--- config.mk ---
export PLATFORM = ihp-sg13g2
export DESIGN_NAME = game_tick_sched
export DESIGN_NICKNAME = d
export VERILOG_FILES = /design/src/rtl/game_tick_sched.sv
export SDC_FILE = /design/constraint.sdc
export NUM_CORES = 1
export LEC_CHECK = 0
export BUFFER_PORTS_ARGS = -buffer_cell sg13g2_buf_2
export CORE_AREA = 20 20 141 144
export CTS_CLUSTER_SIZE = 5
export DETAILED_ROUTE_END_ITERATION = 16
export DIE_AREA = 0 0 161 164
export GPL_ROUTABILITY_DRIVEN = 0
export PLACE_DENSITY_LB_ADDON = 0.12
export SLEW_MARGIN = 40
export SYNTH_ARGS = -nofsm -noshare
export SYNTH_HDL_FRONTEND = slang
export SYNTH_SLANG_ARGS = --single-unit
--- constraint.sdc ---
create_clock -name clk -period 2.69 [get_ports clk]
set_input_delay 0.538 -clock clk [delete_from_list [all_inputs] [get_ports clk]]
set_output_delay 0.538 -clock clk [all_outputs]
set_load 0.01 [all_outputs]
--- src/rtl/game_tick_sched.sv ---
// Game-speed scheduler: single-cycle tick enable with run/pause/step
// sequencing and rate changes committed only on tick boundaries.
module game_tick_sched #(
  parameter int unsigned BASE_CNT = 12_500_000,
  parameter int unsigned CNT_W    = 32,
  parameter logic [1:0]  RST_RATE = 2'd2
) (
  input  logic        clk,
  input  logic        rst,
  input  logic        start,
  input  logic        stop,
  input  logic        pause,
  input  logic        step,
  input  logic        faster,
  input  logic        slower,
  input  logic        auto_up,
  output logic        tick,
  output logic [1:0]  rate_cur,
  output logic [1:0]  rate_pend,
  output logic [1:0]  state,
  output logic [15:0] tick_count
);

  typedef enum logic [1:0] {
    S_IDLE  = 2'd0,
    S_RUN   = 2'd1,
    S_PAUSE = 2'd2,
    S_STEP  = 2'd3
  } state_t;

  state_t           r_state;
  state_t           w_next;
  logic [CNT_W-1:0] r_cnt;
  logic [CNT_W-1:0] w_limit;
  logic [1:0]       r_rate_cur;
  logic [1:0]       r_rate_pend;
  logic [15:0]      r_tick_count;
  logic             w_bnd;
  logic             w_adv;
  logic             w_up;

  assign w_limit = (CNT_W'(BASE_CNT) << r_rate_cur)
                 - CNT_W'(1);
  assign w_bnd   = (r_state == S_RUN) && (r_cnt == w_limit);
  // boundary or step cycle: tick, commit rate, bump count
  assign w_adv   = w_bnd || (r_state == S_STEP);
  assign w_up    = faster | auto_up;

  always_ff @(posedge clk) begin
    if (rst) r_state <= S_IDLE;
    else     r_state <= w_next;
  end

  always_comb begin
    w_next = r_state;
    if (stop) begin
      w_next = S_IDLE;
    end else begin
      unique case (r_state)
        S_IDLE:  if (start) w_next = S_RUN;
        S_RUN:   if (pause) w_next = S_PAUSE;
        S_PAUSE: begin
          if (pause)     w_next = S_RUN;
          else if (step) w_next = S_STEP;
        end
        S_STEP:  w_next = S_PAUSE;
        default: w_next = S_IDLE;
      endcase
    end
  end

  always_comb begin
    tick = 1'b0;
    if (!rst && !stop) tick = w_adv;
  end

  always_ff @(posedge clk) begin
    if (rst || stop) begin
      r_cnt <= '0;
    end else begin
      unique case (r_state)
        S_IDLE:  r_cnt <= '0;
        S_RUN: begin
          if (w_bnd)      r_cnt <= '0;
          else if (pause) r_cnt <= r_cnt;
          else            r_cnt <= r_cnt + CNT_W'(1);
        end
        default: r_cnt <= r_cnt;
      endcase
    end
  end

  always_ff @(posedge clk) begin
    if (rst) begin
      r_rate_cur   <= RST_RATE;
      r_tick_count <= '0;
    end else if (!stop) begin
      if ((r_state == S_IDLE) || w_adv)
        r_rate_cur <= r_rate_pend;
      if ((r_state == S_IDLE) && start)
        r_tick_count <= '0;
      else if (w_adv)
        r_tick_count <= r_tick_count + 16'd1;
    end
  end

  // saturating arbitration; opposing requests cancel
  always_ff @(posedge clk) begin
    if (rst) begin
      r_rate_pend <= RST_RATE;
    end else if (w_up && !slower) begin
      if (r_rate_pend != 2'd0)
        r_rate_pend <= r_rate_pend - 2'd1;
    end else if (slower && !w_up) begin
      if (r_rate_pend != 2'd3)
        r_rate_pend <= r_rate_pend + 2'd1;
    end
  end

  assign rate_cur   = r_rate_cur;
  assign rate_pend  = r_rate_pend;
  assign state      = r_state;
  assign tick_count = r_tick_count;

endmodule

==> metrics.txt, run 1 <==
status finished clean; count of nets after finishing 511; synthesized instance count roughly 420; minimum clock period 2.18 ns; Root Buffer Master sg13g2_buf_4; post-synthesis sequential area ratio 0.419; post-placement worst setup slack between 0.7 and 0.8 ns; total grt overflow 0; layout cell share with drive strength beyond 1 0.108; relative slew slack 0.841; number of violations reported at the end of detailed-routing iteration 0 148; DRT Metal2 WL 6250 um; Post-CTS Setup Bufs 0; Critical Path AT around 1.6 ns; TritonCTS clock tree built; type of the tightest min-delay check flop to flop; Power Total around 1.5 mW; I/O Buffers 31; Die Footprint between 0.02 and 0.03 mm2; maximum number of buffers from clock root to sink 2; final setup violation count 0; drt via density just over 6; smallest setup slack after layout about 0.5 ns; synth warn 1; kind of start point of the critical path flop; longest individual stage delay on the worst path ~0.33 ns; max-fanout violation count 0; number of buffers created by CTS 9; antenna cell count 0; amount of wire on Metal4 after detailed routing 215 um; number of nets with antenna violations after detailed routing 0; Worst EP required 2.15 ns; first-pass GRT wire length ~19,000 um; average footprint of a synthesized cell approximately 15 um2; number of global-route vias before repair approximately 3,100; WS Path Type flop to output pin; Least-Margin Pin Slew around 0.4 ns; critical path capture point type output pin; Max-cap violations 0; number of H-tree levels 3; half-perimeter wire length after placement 9150 um; Synth Register Bits 54; CP max FO 8; core region area ~0.015 mm2; total power per unit cell area approximately 210 mW/mm2; count of boundary I/O pins 32; Layout Skew between 0.009 and 0.01 ns; worst setup slack for register-to-register paths roughly 0.68 ns; IR drop worst, VDD roughly 2.7 mV; hold-fix buffer count after cts 0; vias after detailed routing 3,095; cells resized by post-CTS repair 0; Unique masters post-synth 36; clock transition at the registers of the reported paths 0.05 ns; CTS sink cnt 54; slowest stage cell, crit path sg13g2_nor4_2; final-layout setup total negative slack 0 ns; worst-skew pair later-pin latency 0.24 ns; starting density of the core 0.434; Final Hold Viols 0; predominant post-synthesis flop cell sg13g2_dfrbpq_1; maximum number of pins on one net before global-route repair 9; Max Transition Viols Final 0; Core Rows 32; Routed WL per cell 23.5 um; setup repair after global routing missed its margin no; Fmax about 460 MHz; fin crit share 0.811; leakage dissipation slightly below 500 nW; total Metal3 wirelength after detailed routing approximately 5300 um; ordered list of cells on the worst path inv_1 > nor4_1 > nand2_1 > nor4_2 > nand2_2 > a21oi_1 > buf_2; post-synthesis cell area 0.00632 mm2; DRC violation count after routing 0; Horiz. Die Dim 161 um; antenna violations before repair 0; detailed-routing iteration count for the pre-antenna-repair pass 4; hold slack about 0.32 ns; total number of tap cells 0; area added between synthesis and finish 9.05%; Die Span Y roughly 160 um; total global-route track usage 0.0617; Post-Route WL 11,800 um
final timing paths:
| path | endpoint | cells past startpoint | startpoint |
|---|---|---|---|
| worst max-delay path | tick | 7 | state[0] |
| worst min-delay path | tick_count[15] | 2 | tick_count[15] |
| worst max register to register | r_cnt[11] | 9 | state[0] |
| worst min register to register | tick_count[15] | 2 | tick_count[15] |
routing by layer:
metal / vias to the layer above / part of all wire / global-route usage
Metal1: 1633 / - / -
Metal3: 66 / 0.45 / 0.102
Metal2: 1396 / 0.53 / 0.151
Metal5: - / 0 / 0
Metal4: 0 / 0.018 / 0
critical path: cells and delay by family, from the launching register on:
family	cells	cell delay (ns)
flip-flops	1	0.27
buffers and inverters	2	0.24
AO/OA/AOI/OAI	1	0.10
AND/OR/NAND/NOR	4	0.80
where the power goes:
group | internal (mW) | switching (mW)
clock network | 0.126 | 0.180
registers | 1.09 | 0.00689
logic | 0.0227 | 0.0493
layout by cell type, fill, tap and decap left out, types with 2 or more instances in the layout:
master           instances
sg13g2_inv_1            27
sg13g2_a22oi_1           4
sg13g2_and2_1           12
sg13g2_nor4_1           14
sg13g2_nor2b_1           4
sg13g2_buf_4             9
sg13g2_nor3_1           11
sg13g2_or4_1             6
sg13g2_a221oi_1          2
sg13g2_buf_1            19
sg13g2_and4_1            3
sg13g2_nand2_1          30
sg13g2_nor4_2            3
sg13g2_dfrbpq_1         54
sg13g2_nand4_1          16
sg13g2_nand3_1          18
sg13g2_nand2b_1          8
sg13g2_nor2_1           40
sg13g2_a21oi_1          43
sg13g2_or3_1            18
sg13g2_and3_1            2
sg13g2_or2_1             3
sg13g2_nand3b_1          7
sg13g2_a21oi_2           2
sg13g2_tiehi            54
sg13g2_a21o_1            3
sg13g2_o21ai_1          32
sg13g2_nor3_2            6
sg13g2_mux2_1           16
sg13g2_buf_2            31
cell type report:
class / count / area (um2)
Timing Repair Buffer: 50 / 419
Clock inverter: 2 / 10.9
Inverter: 25 / 136
Sequential cell: 54 / 2650
Tie cell: 54 / 392
Clock buffer: 9 / 131
Fill cell: 920 / 7680
Multi-Input combinational cell: 308 / 3160
cells in the mapped netlist, types with 4 or more instances:
| cell type | n | share of area |
|---|---|---|
| sg13g2_nand2_1 | 30 | 0.034 |
| sg13g2_and2_1 | 12 | 0.017 |
| sg13g2_nor4_1 | 14 | 0.024 |
| sg13g2_nand2b_1 | 8 | 0.011 |
| sg13g2_buf_1 | 14 | 0.016 |
| sg13g2_dfrbpq_1 | 54 | 0.42 |
| sg13g2_or3_1 | 18 | 0.036 |
| sg13g2_nand3b_1 | 7 | 0.014 |
| sg13g2_mux2_1 | 16 | 0.046 |
| sg13g2_or4_1 | 6 | 0.014 |
| sg13g2_a21oi_1 | 43 | 0.062 |
| sg13g2_buf_2 | 7 | 0.010 |
| sg13g2_o21ai_1 | 32 | 0.046 |
| sg13g2_nor3_1 | 11 | 0.016 |
| sg13g2_a22oi_1 | 4 | 0.0069 |
| sg13g2_nor2b_1 | 4 | 0.0057 |
| sg13g2_nand3_1 | 18 | 0.026 |
| sg13g2_nor2_1 | 40 | 0.046 |
| sg13g2_nand4_1 | 16 | 0.028 |
| sg13g2_nor3_2 | 6 | 0.016 |
| sg13g2_buf_8 | 7 | 0.026 |
| sg13g2_inv_1 | 25 | 0.022 |
sequential cells by signal, summed over array words and instances, names as in the netlist:
register    flops
state           2
tick_count     16
r_cnt          32
rate_cur        2
rate_pend       2
per-stage QoR:
stage | utilization | instances | cell area (um2)
after floorplan | - | 472 | 6700
after global placement | 0.463 | 491 | 6750
after detailed placement | 0.463 | 491 | 6750
after CTS | 0.473 | 502 | 6890
after global routing | 0.473 | 502 | 6890
final | 0.473 | 502 | 6890
kinds of logic after synthesis:
group           count (synthesis)  share of synthesized area
compound gates                 87                      0.132
xor+xnor                        2                    0.00460
buf+inv                        56                     0.0807
flops                          54                      0.419
mux                            16                     0.0460
other cells                     1                    0.00115
simple gates                  203                      0.317
(Power assumes the default switching activity.)
==> run 2: changes to the inputs <==
clock period = 1.85 ns   (was 2.69 ns; I/O delays follow)
==> run 2 against run 1 <==
  * Via count is 4.2% higher
  * Global-route usage increased by 0.21 points
  * Worst setup slack got worse by 0.49 ns
  * First-iteration DRC count did not move
  * Largest cell class unchanged
==> metrics.txt, run 2 (synthesis gave the netlist of run 1 again) <==
startpoint of the worst register-to-register path r_cnt[3]; kind of start point of the critical path flop; WS Path Type flop to output pin; total grt overflow 0 (unchanged); Internal Pwr Total 1.80 mW (+46%); DRT Metal2 WL 6280 um (+0.56%); Metal4 layer usage reported by global route 0 (unchanged); first-pass GRT wire length 19,600 um (+3.8%); critical path capture point type output pin; clock transition at the registers of the reported paths 0.05 ns (about the same); final instance area 0.00718 mm2 (+4.3%); number of violations reported at the end of detailed-routing iteration 0 148 (unchanged); smallest setup slack after layout 0.0206 ns (-0.488 ns); antenna violations before repair 0 (unchanged); TritonCTS clock tree built; number of H-tree levels 3 (unchanged); Worst EP required 1.48 ns (-0.67 ns); post-placement worst setup slack 0.153 ns (-0.564 ns); Post-Route WL 12,100 um (+3.1%); Psw 0.348 mW (+47%); Worst Hold Launch tick_count[15]; count of nets after finishing 541 (+5.9%); most used cells in the layout excluding fill and tap cells sg13g2_tiehi (54), sg13g2_dfrbpq_1 (44), sg13g2_a21oi_1 (42); number of nets with antenna violations after detailed routing 0 (unchanged); Die Footprint 0.0264 mm2 (unchanged); Root Buffer Master sg13g2_buf_4; total power per unit cell area 299 mW/mm2 (+40%); count of boundary I/O pins 32 (unchanged); fin crit share 0.989; clock network fraction of design power 0.209 (about the same); sequential cell fraction of total power 0.739 (-0.004); most frequent standard cell in the layout excluding fill and tap cells sg13g2_tiehi; worst-skew pair later-pin latency 0.24 ns (about the same); maximum number of pins on one net before global-route repair 9 (unchanged); number of buffers created by CTS 9 (unchanged); final-layout setup total negative slack 0 ns (unchanged); final setup violation count 0 (unchanged); relative slew slack 0.878 (+0.0368); CTS sink cnt 54 (unchanged); Routed WL per cell 22.8 um (-2.7%); half-perimeter wire length after placement 9220 um (+0.80%); type of the tightest min-delay check flop to flop; Global Route Metal2 Usage 0.160 (+0.00916); worst setup slack for register-to-register paths 0.10 ns (-0.58 ns); core region area 0.0146 mm2 (unchanged); Power Total 2.15 mW (+46%); Least-Margin Pin Slew 0.306 ns (-0.0922 ns); area of the multi-input gates 0.00318 mm2 (+0.86%); number of global-route vias before repair 3,171 (+3.1%); Metal3 Usage GRT 0.103 (+0.000394); starting density of the core 0.434 (unchanged); Horiz. Die Dim 161 um (unchanged); Die Span Y 164 um (unchanged); max-fanout violation count 0 (unchanged); maximum number of buffers from clock root to sink 2 (unchanged); Final Hold Viols 0 (unchanged); max reg flops 32 (unchanged); worst reg2reg path endpoint r_cnt[20]; setup repair after global routing missed its margin yes; status finished clean; DRC violation count after routing 0 (unchanged); amount of wire on Metal4 after detailed routing 408 um (+90%); fill cell instance count of the final layout 893 (-2.9%); vias after detailed routing 3,226 (+4.2%); Fmax ~550 MHz; number of cells on the worst reg-to-reg path 10 (+1); CP max FO 5 (-3); Critical Path AT 1.46 ns (-0.18 ns); IR drop worst, VDD 5.13 mV (+89%); Most Used Layer, Global Route Metal2; drt via density 6.06 (-1.6%); register with the highest flop count r_cnt; antenna cell count 0 (unchanged); total number of tap cells 0 (unchanged); switching power as a share of total power 0.162 (+0.00142); I/O Buffers 31 (unchanged); cell area reported after detailed placement 0.00686 mm2 (+1.7%); leakage dissipation 480 nW (-2.5%); proportion of power drawn by combinational gates 0.051 (+0.002); detailed-routing iteration count for the pre-antenna-repair pass 4 (unchanged); area added between synthesis and finish 13.7%; Crit. Startpoint r_cnt[3]; Layout Skew 0.00670 ns (-0.00247 ns); Core Rows 32 (unchanged); layout cell share with drive strength beyond 1 0.141 (+0.0334); total Metal3 wirelength after detailed routing 5450 um (+2.6%); hold slack 0.318 ns (-0.00467 ns); minimum clock period between 1.5 and 2 ns; cell depth of the worst min-delay path 2 (unchanged); total global-route track usage 0.0638 (+0.00208); final core area utilization 0.493 (+0.0202); worst hold endpoint tick_count[15]; hold-fix buffer count after cts 0 (unchanged); Max-cap violations 0 (unchanged); count of placed standard cells including taps 504 (+2.6%); sequential cell area 0.00266 mm2 (+0.69%); Max Transition Viols Final 0 (unchanged); Final Non-Filler Cells 532 (+6.0%)
[run 2: cell types whose count changed in the layout (fill, tap and decap cells not counted)]
cell and delta:
sg13g2_buf_2 +5, sg13g2_nor4_2 +2, sg13g2_a21oi_2 +1, sg13g2_dfrbpq_1 -10, sg13g2_a21oi_1 -1, sg13g2_buf_4 +3
sg13g2_dfrbpq_2 +10, sg13g2_buf_1 +22, sg13g2_nor4_1 -2
[run 2: layout make-up]
type,count,share of cell area
Timing Repair Buffer,80,0.0930
Multi-Input combinational cell,308,0.443
Tie cell,54,0.0546
Clock buffer,9,0.0182
Inverter,25,0.0189
Clock inverter,2,0.00152
Sequential cell,54,0.371
[run 2: how the worst max path moves through the flow]
stage               cells after the start              to  slack (ns)
CTS                                     8            tick        0.02
finish                                  8            tick        0.02
global route                            8            tick       -0.08
detailed placement                      9  tick_count[15]        0.15
global placement                        9       r_cnt[20]        0.18
floorplan                               9       r_cnt[11]        0.25
[run 2: power by group through the flow]
| stage | logic, mW | clock network [mW] | registers (mW) |
|---|---|---|---|
| 2_1_floorplan | 0.0846 | 0 | 1.61 |
| 5_1_grt | 0.125 | 0.511 | 1.59 |
| 6_report | 0.110 | 0.450 | 1.59 |
| 3_5_place_dp | 0.107 | 0 | 1.61 |
| 4_1_cts | 0.108 | 0.471 | 1.59 |
| 3_3_place_gp | 0.106 | 0 | 1.61 |
[run 2: per-layer routing]
layer / vias to the layer above / share of wire
Metal2: 1456 / 0.52
Metal4: 0 / 0.034
Metal5: - / 0
Metal3: 82 / 0.45
Metal1: 1688 / -
[run 2: repair_timing]
action                                  4_1_cts  5_1_grt
pin swaps                                     2        3
gates resized for setup                       4       12
setup buffers                                 3       14
endpoints found under the setup margin        1       28
[run 2: critical path, stage by stage, from the launching register on]
cell             delay [ns]
sg13g2_dfrbpq_2        0.20
sg13g2_and4_1          0.20
sg13g2_and2_2          0.15
sg13g2_nand3_1         0.11
sg13g2_nor4_2          0.16
sg13g2_buf_4           0.14
sg13g2_nand2_2         0.09
sg13g2_a21oi_2         0.07
sg13g2_buf_2           0.10
==> run 3: changes to the inputs <==
BUFFER_PORTS_ARGS = -buffer_cell sg13g2_buf_4   (was -buffer_cell sg13g2_buf_2)
==> run 3 against run 2 <==
  * Clock power is 2% lower
  * Clock skew rose by 0.0051 ns
  * Worst hold slack better by 0.0049 ns
  * Clock-buffer cell count did not move
  * Largest cell class unchanged
  * Worst setup slack improved by 0.056 ns
  * First-iteration DRC count decreased by 22%
  * Critical endpoint unchanged
  * Critical path type unchanged
  * Combinational power up 7%
==> metrics.txt, run 3 (synthesis gave the netlist of run 1 again) <==
Fmax 564 MHz (+3.2%); total number of tap cells 0 (unchanged); CP max FO 7 (+2); half-perimeter wire length after placement 9480 um (+2.8%); core region area 0.0146 mm2 (unchanged); sequential cell fraction of total power 0.740 (about the same); status finished clean; CTS sink cnt 54 (unchanged); WS Path Type flop to output pin; total power per unit cell area 296 mW/mm2 (-1.2%); Max Transition Viols Final 0 (unchanged); total grt overflow 0 (unchanged); drt via density 6.06 (-0.10%); fin crit share 0.958 (-0.0304); layout cell share with drive strength beyond 1 0.148 (+0.00738); total Metal3 wirelength after detailed routing 5420 um (-0.53%); number of buffers created by CTS 9 (unchanged); switching power as a share of total power 0.158 (-0.00369); Post-Route WL 12,100 um (-0.20%); highest routing layer actually used Metal4; Layout Skew 0.0118 ns (+0.00511 ns); Core Rows 32 (unchanged); Die Footprint 0.0264 mm2 (unchanged); max-fanout violation count 0 (unchanged); Routed WL per cell 23.3 um (+2.3%); kind of start point of the critical path flop; total global-route track usage 0.0648 (+0.000945); worst-skew pair later-pin latency 0.24 ns (about the same); relative slew slack 0.862 (-0.0163); Horiz. Die Dim 161 um (unchanged); fill cell instance count of the final layout 885 (-0.90%); final setup violation count 0 (unchanged); sequential cell area 0.00266 mm2 (about the same); critical path capture point type output pin; clock transition at the registers of the reported paths 0.06 ns (about the same); Die Span Y 164 um (unchanged); detailed-routing iteration count for the pre-antenna-repair pass 5 (+1); Root Buffer Master sg13g2_buf_4; number of H-tree levels 3 (unchanged); DRC violation count after routing 0 (unchanged); count of boundary I/O pins 32 (unchanged); Final Non-Filler Cells 519 (-2.4%); DRT Metal2 WL 6520 um (+3.8%); Internal Pwr Total 1.81 mW (+0.31%); leakage dissipation 477 nW (-0.55%); clock network fraction of design power 0.205 (-0.004); number of nets with antenna violations after detailed routing 0 (unchanged); slowest stage cell, crit path sg13g2_dfrbpq_2; count of nets after finishing 528 (-2.4%); most used cells in the layout excluding fill and tap cells sg13g2_tiehi (54), sg13g2_dfrbpq_1 (45), sg13g2_a21oi_1 (42), sg13g2_buf_4 (42), sg13g2_nor2_1 (40); hold slack 0.323 ns (+0.00488 ns); area of the multi-input gates 0.00319 mm2 (+0.23%); amount of wire on Metal4 after detailed routing 172 um (-58%); I/O Buffers 31 (unchanged); vias after detailed routing 3,144 (-2.5%); maximum number of pins on one net before global-route repair 9 (unchanged); maximum number of buffers from clock root to sink 2 (unchanged); number of global-route vias before repair 3,283 (+3.5%); post-placement worst setup slack 0.119 ns (-0.0336 ns); minimum clock period 1.77 ns (-0.0563 ns); number of violations reported at the end of detailed-routing iteration 0 115 (-22%); antenna cell count 0 (unchanged); Psw 0.339 mW (-2.4%); first-pass GRT wire length 20,100 um (+2.3%); ordered list of cells on the worst path and4_1 > and2_2 > nand3_1 > nor4_2 > buf_4 > nand2_2 > a21oi_2 > buf_4; final-layout setup total negative slack 0 ns (unchanged); max reg flops 32 (unchanged); Final Hold Viols 0 (unchanged); Worst EP required 1.48 ns (about the same); IR drop worst, VDD 3.75 mV (-27%); proportion of power drawn by combinational gates 0.055 (+0.004); crit-path most repeated cell sg13g2_buf_4; starting density of the core 0.434 (unchanged); hold-fix buffer count after cts 0 (unchanged); count of placed standard cells including taps 502 (-0.40%); type of the tightest min-delay check flop to flop; TritonCTS clock tree built; longest individual stage delay on the worst path 0.23 ns (+0.03 ns); area added between synthesis and finish 14.9%; most frequent standard cell in the layout excluding fill and tap cells sg13g2_tiehi; Critical Path AT 1.40 ns (-0.06 ns); Least-Margin Pin Slew 0.347 ns (+0.0408 ns); Max-cap violations 0 (unchanged); antenna violations before repair 0 (unchanged); smallest setup slack after layout 0.0769 ns (+0.0563 ns); register with the highest flop count r_cnt
==> run 3: cell types whose count changed in the layout (fill, tap and decap cells not counted), sizes merged <==
cell  change
buf      -13
==> run 3: through the flow <==
stage	power, mW	area, um2	util
2_1_floorplan	1.69	6700	-
3_3_place_gp	1.72	7010	0.481
3_5_place_dp	1.73	7010	0.481
4_1_cts	2.16	7190	0.493
5_1_grt	2.22	7260	0.498
6_report	2.15	7260	0.498
==> run 3: worst paths after layout <==
| check | startpoint | endpoint | slack (ns) | depth (start not counted) |
|---|---|---|---|---|
| hold reg to reg | tick_count[15] | tick_count[15] | 0.32 | 2 |
| setup reg to reg | r_cnt[1] | r_cnt[6] | 0.11 | 11 |
| hold / removal | tick_count[15] | tick_count[15] | 0.32 | 2 |
| setup / recovery | r_cnt[1] | tick | 0.08 | 8 |
==> run 3: final cells by class <==
type,instances,share of cell area
Clock inverter,2,0.00150
Sequential cell,54,0.367
Clock buffer,9,0.0180
Timing Repair Buffer,67,0.102
Multi-Input combinational cell,308,0.439
Tie cell,54,0.0540
Inverter,25,0.0187
==> run 3: metal layers <==
layer | global-route usage | vias to the layer above
Metal5 | 0 | -
Metal4 | 0 | 0
Metal3 | 0.103 | 37
Metal2 | 0.163 | 1435
Metal1 | - | 1672
==> run 3: power by group through the flow <==
stage	logic [mW]	registers [mW]	clock network, mW
3_3_place_gp	0.114	1.61	0
2_1_floorplan	0.0846	1.61	0
6_report	0.118	1.59	0.439
4_1_cts	0.116	1.59	0.458
3_5_place_dp	0.116	1.61	0
5_1_grt	0.132	1.59	0.497
==> run 3: critical path: cells and delay by family, from the launching register on <==
kind	cells	cell delay [ns]
AOI/OAI and AO/OA	1	0.09
buffers and inverters	2	0.24
DFF	1	0.23
and+or+nand+nor	5	0.60
==> run 3: timing repair <==
action,CTS,global route
resized for setup,7,10
pin swaps,1,2
setup buffers,2,4
endpoints found under the setup margin,1,18
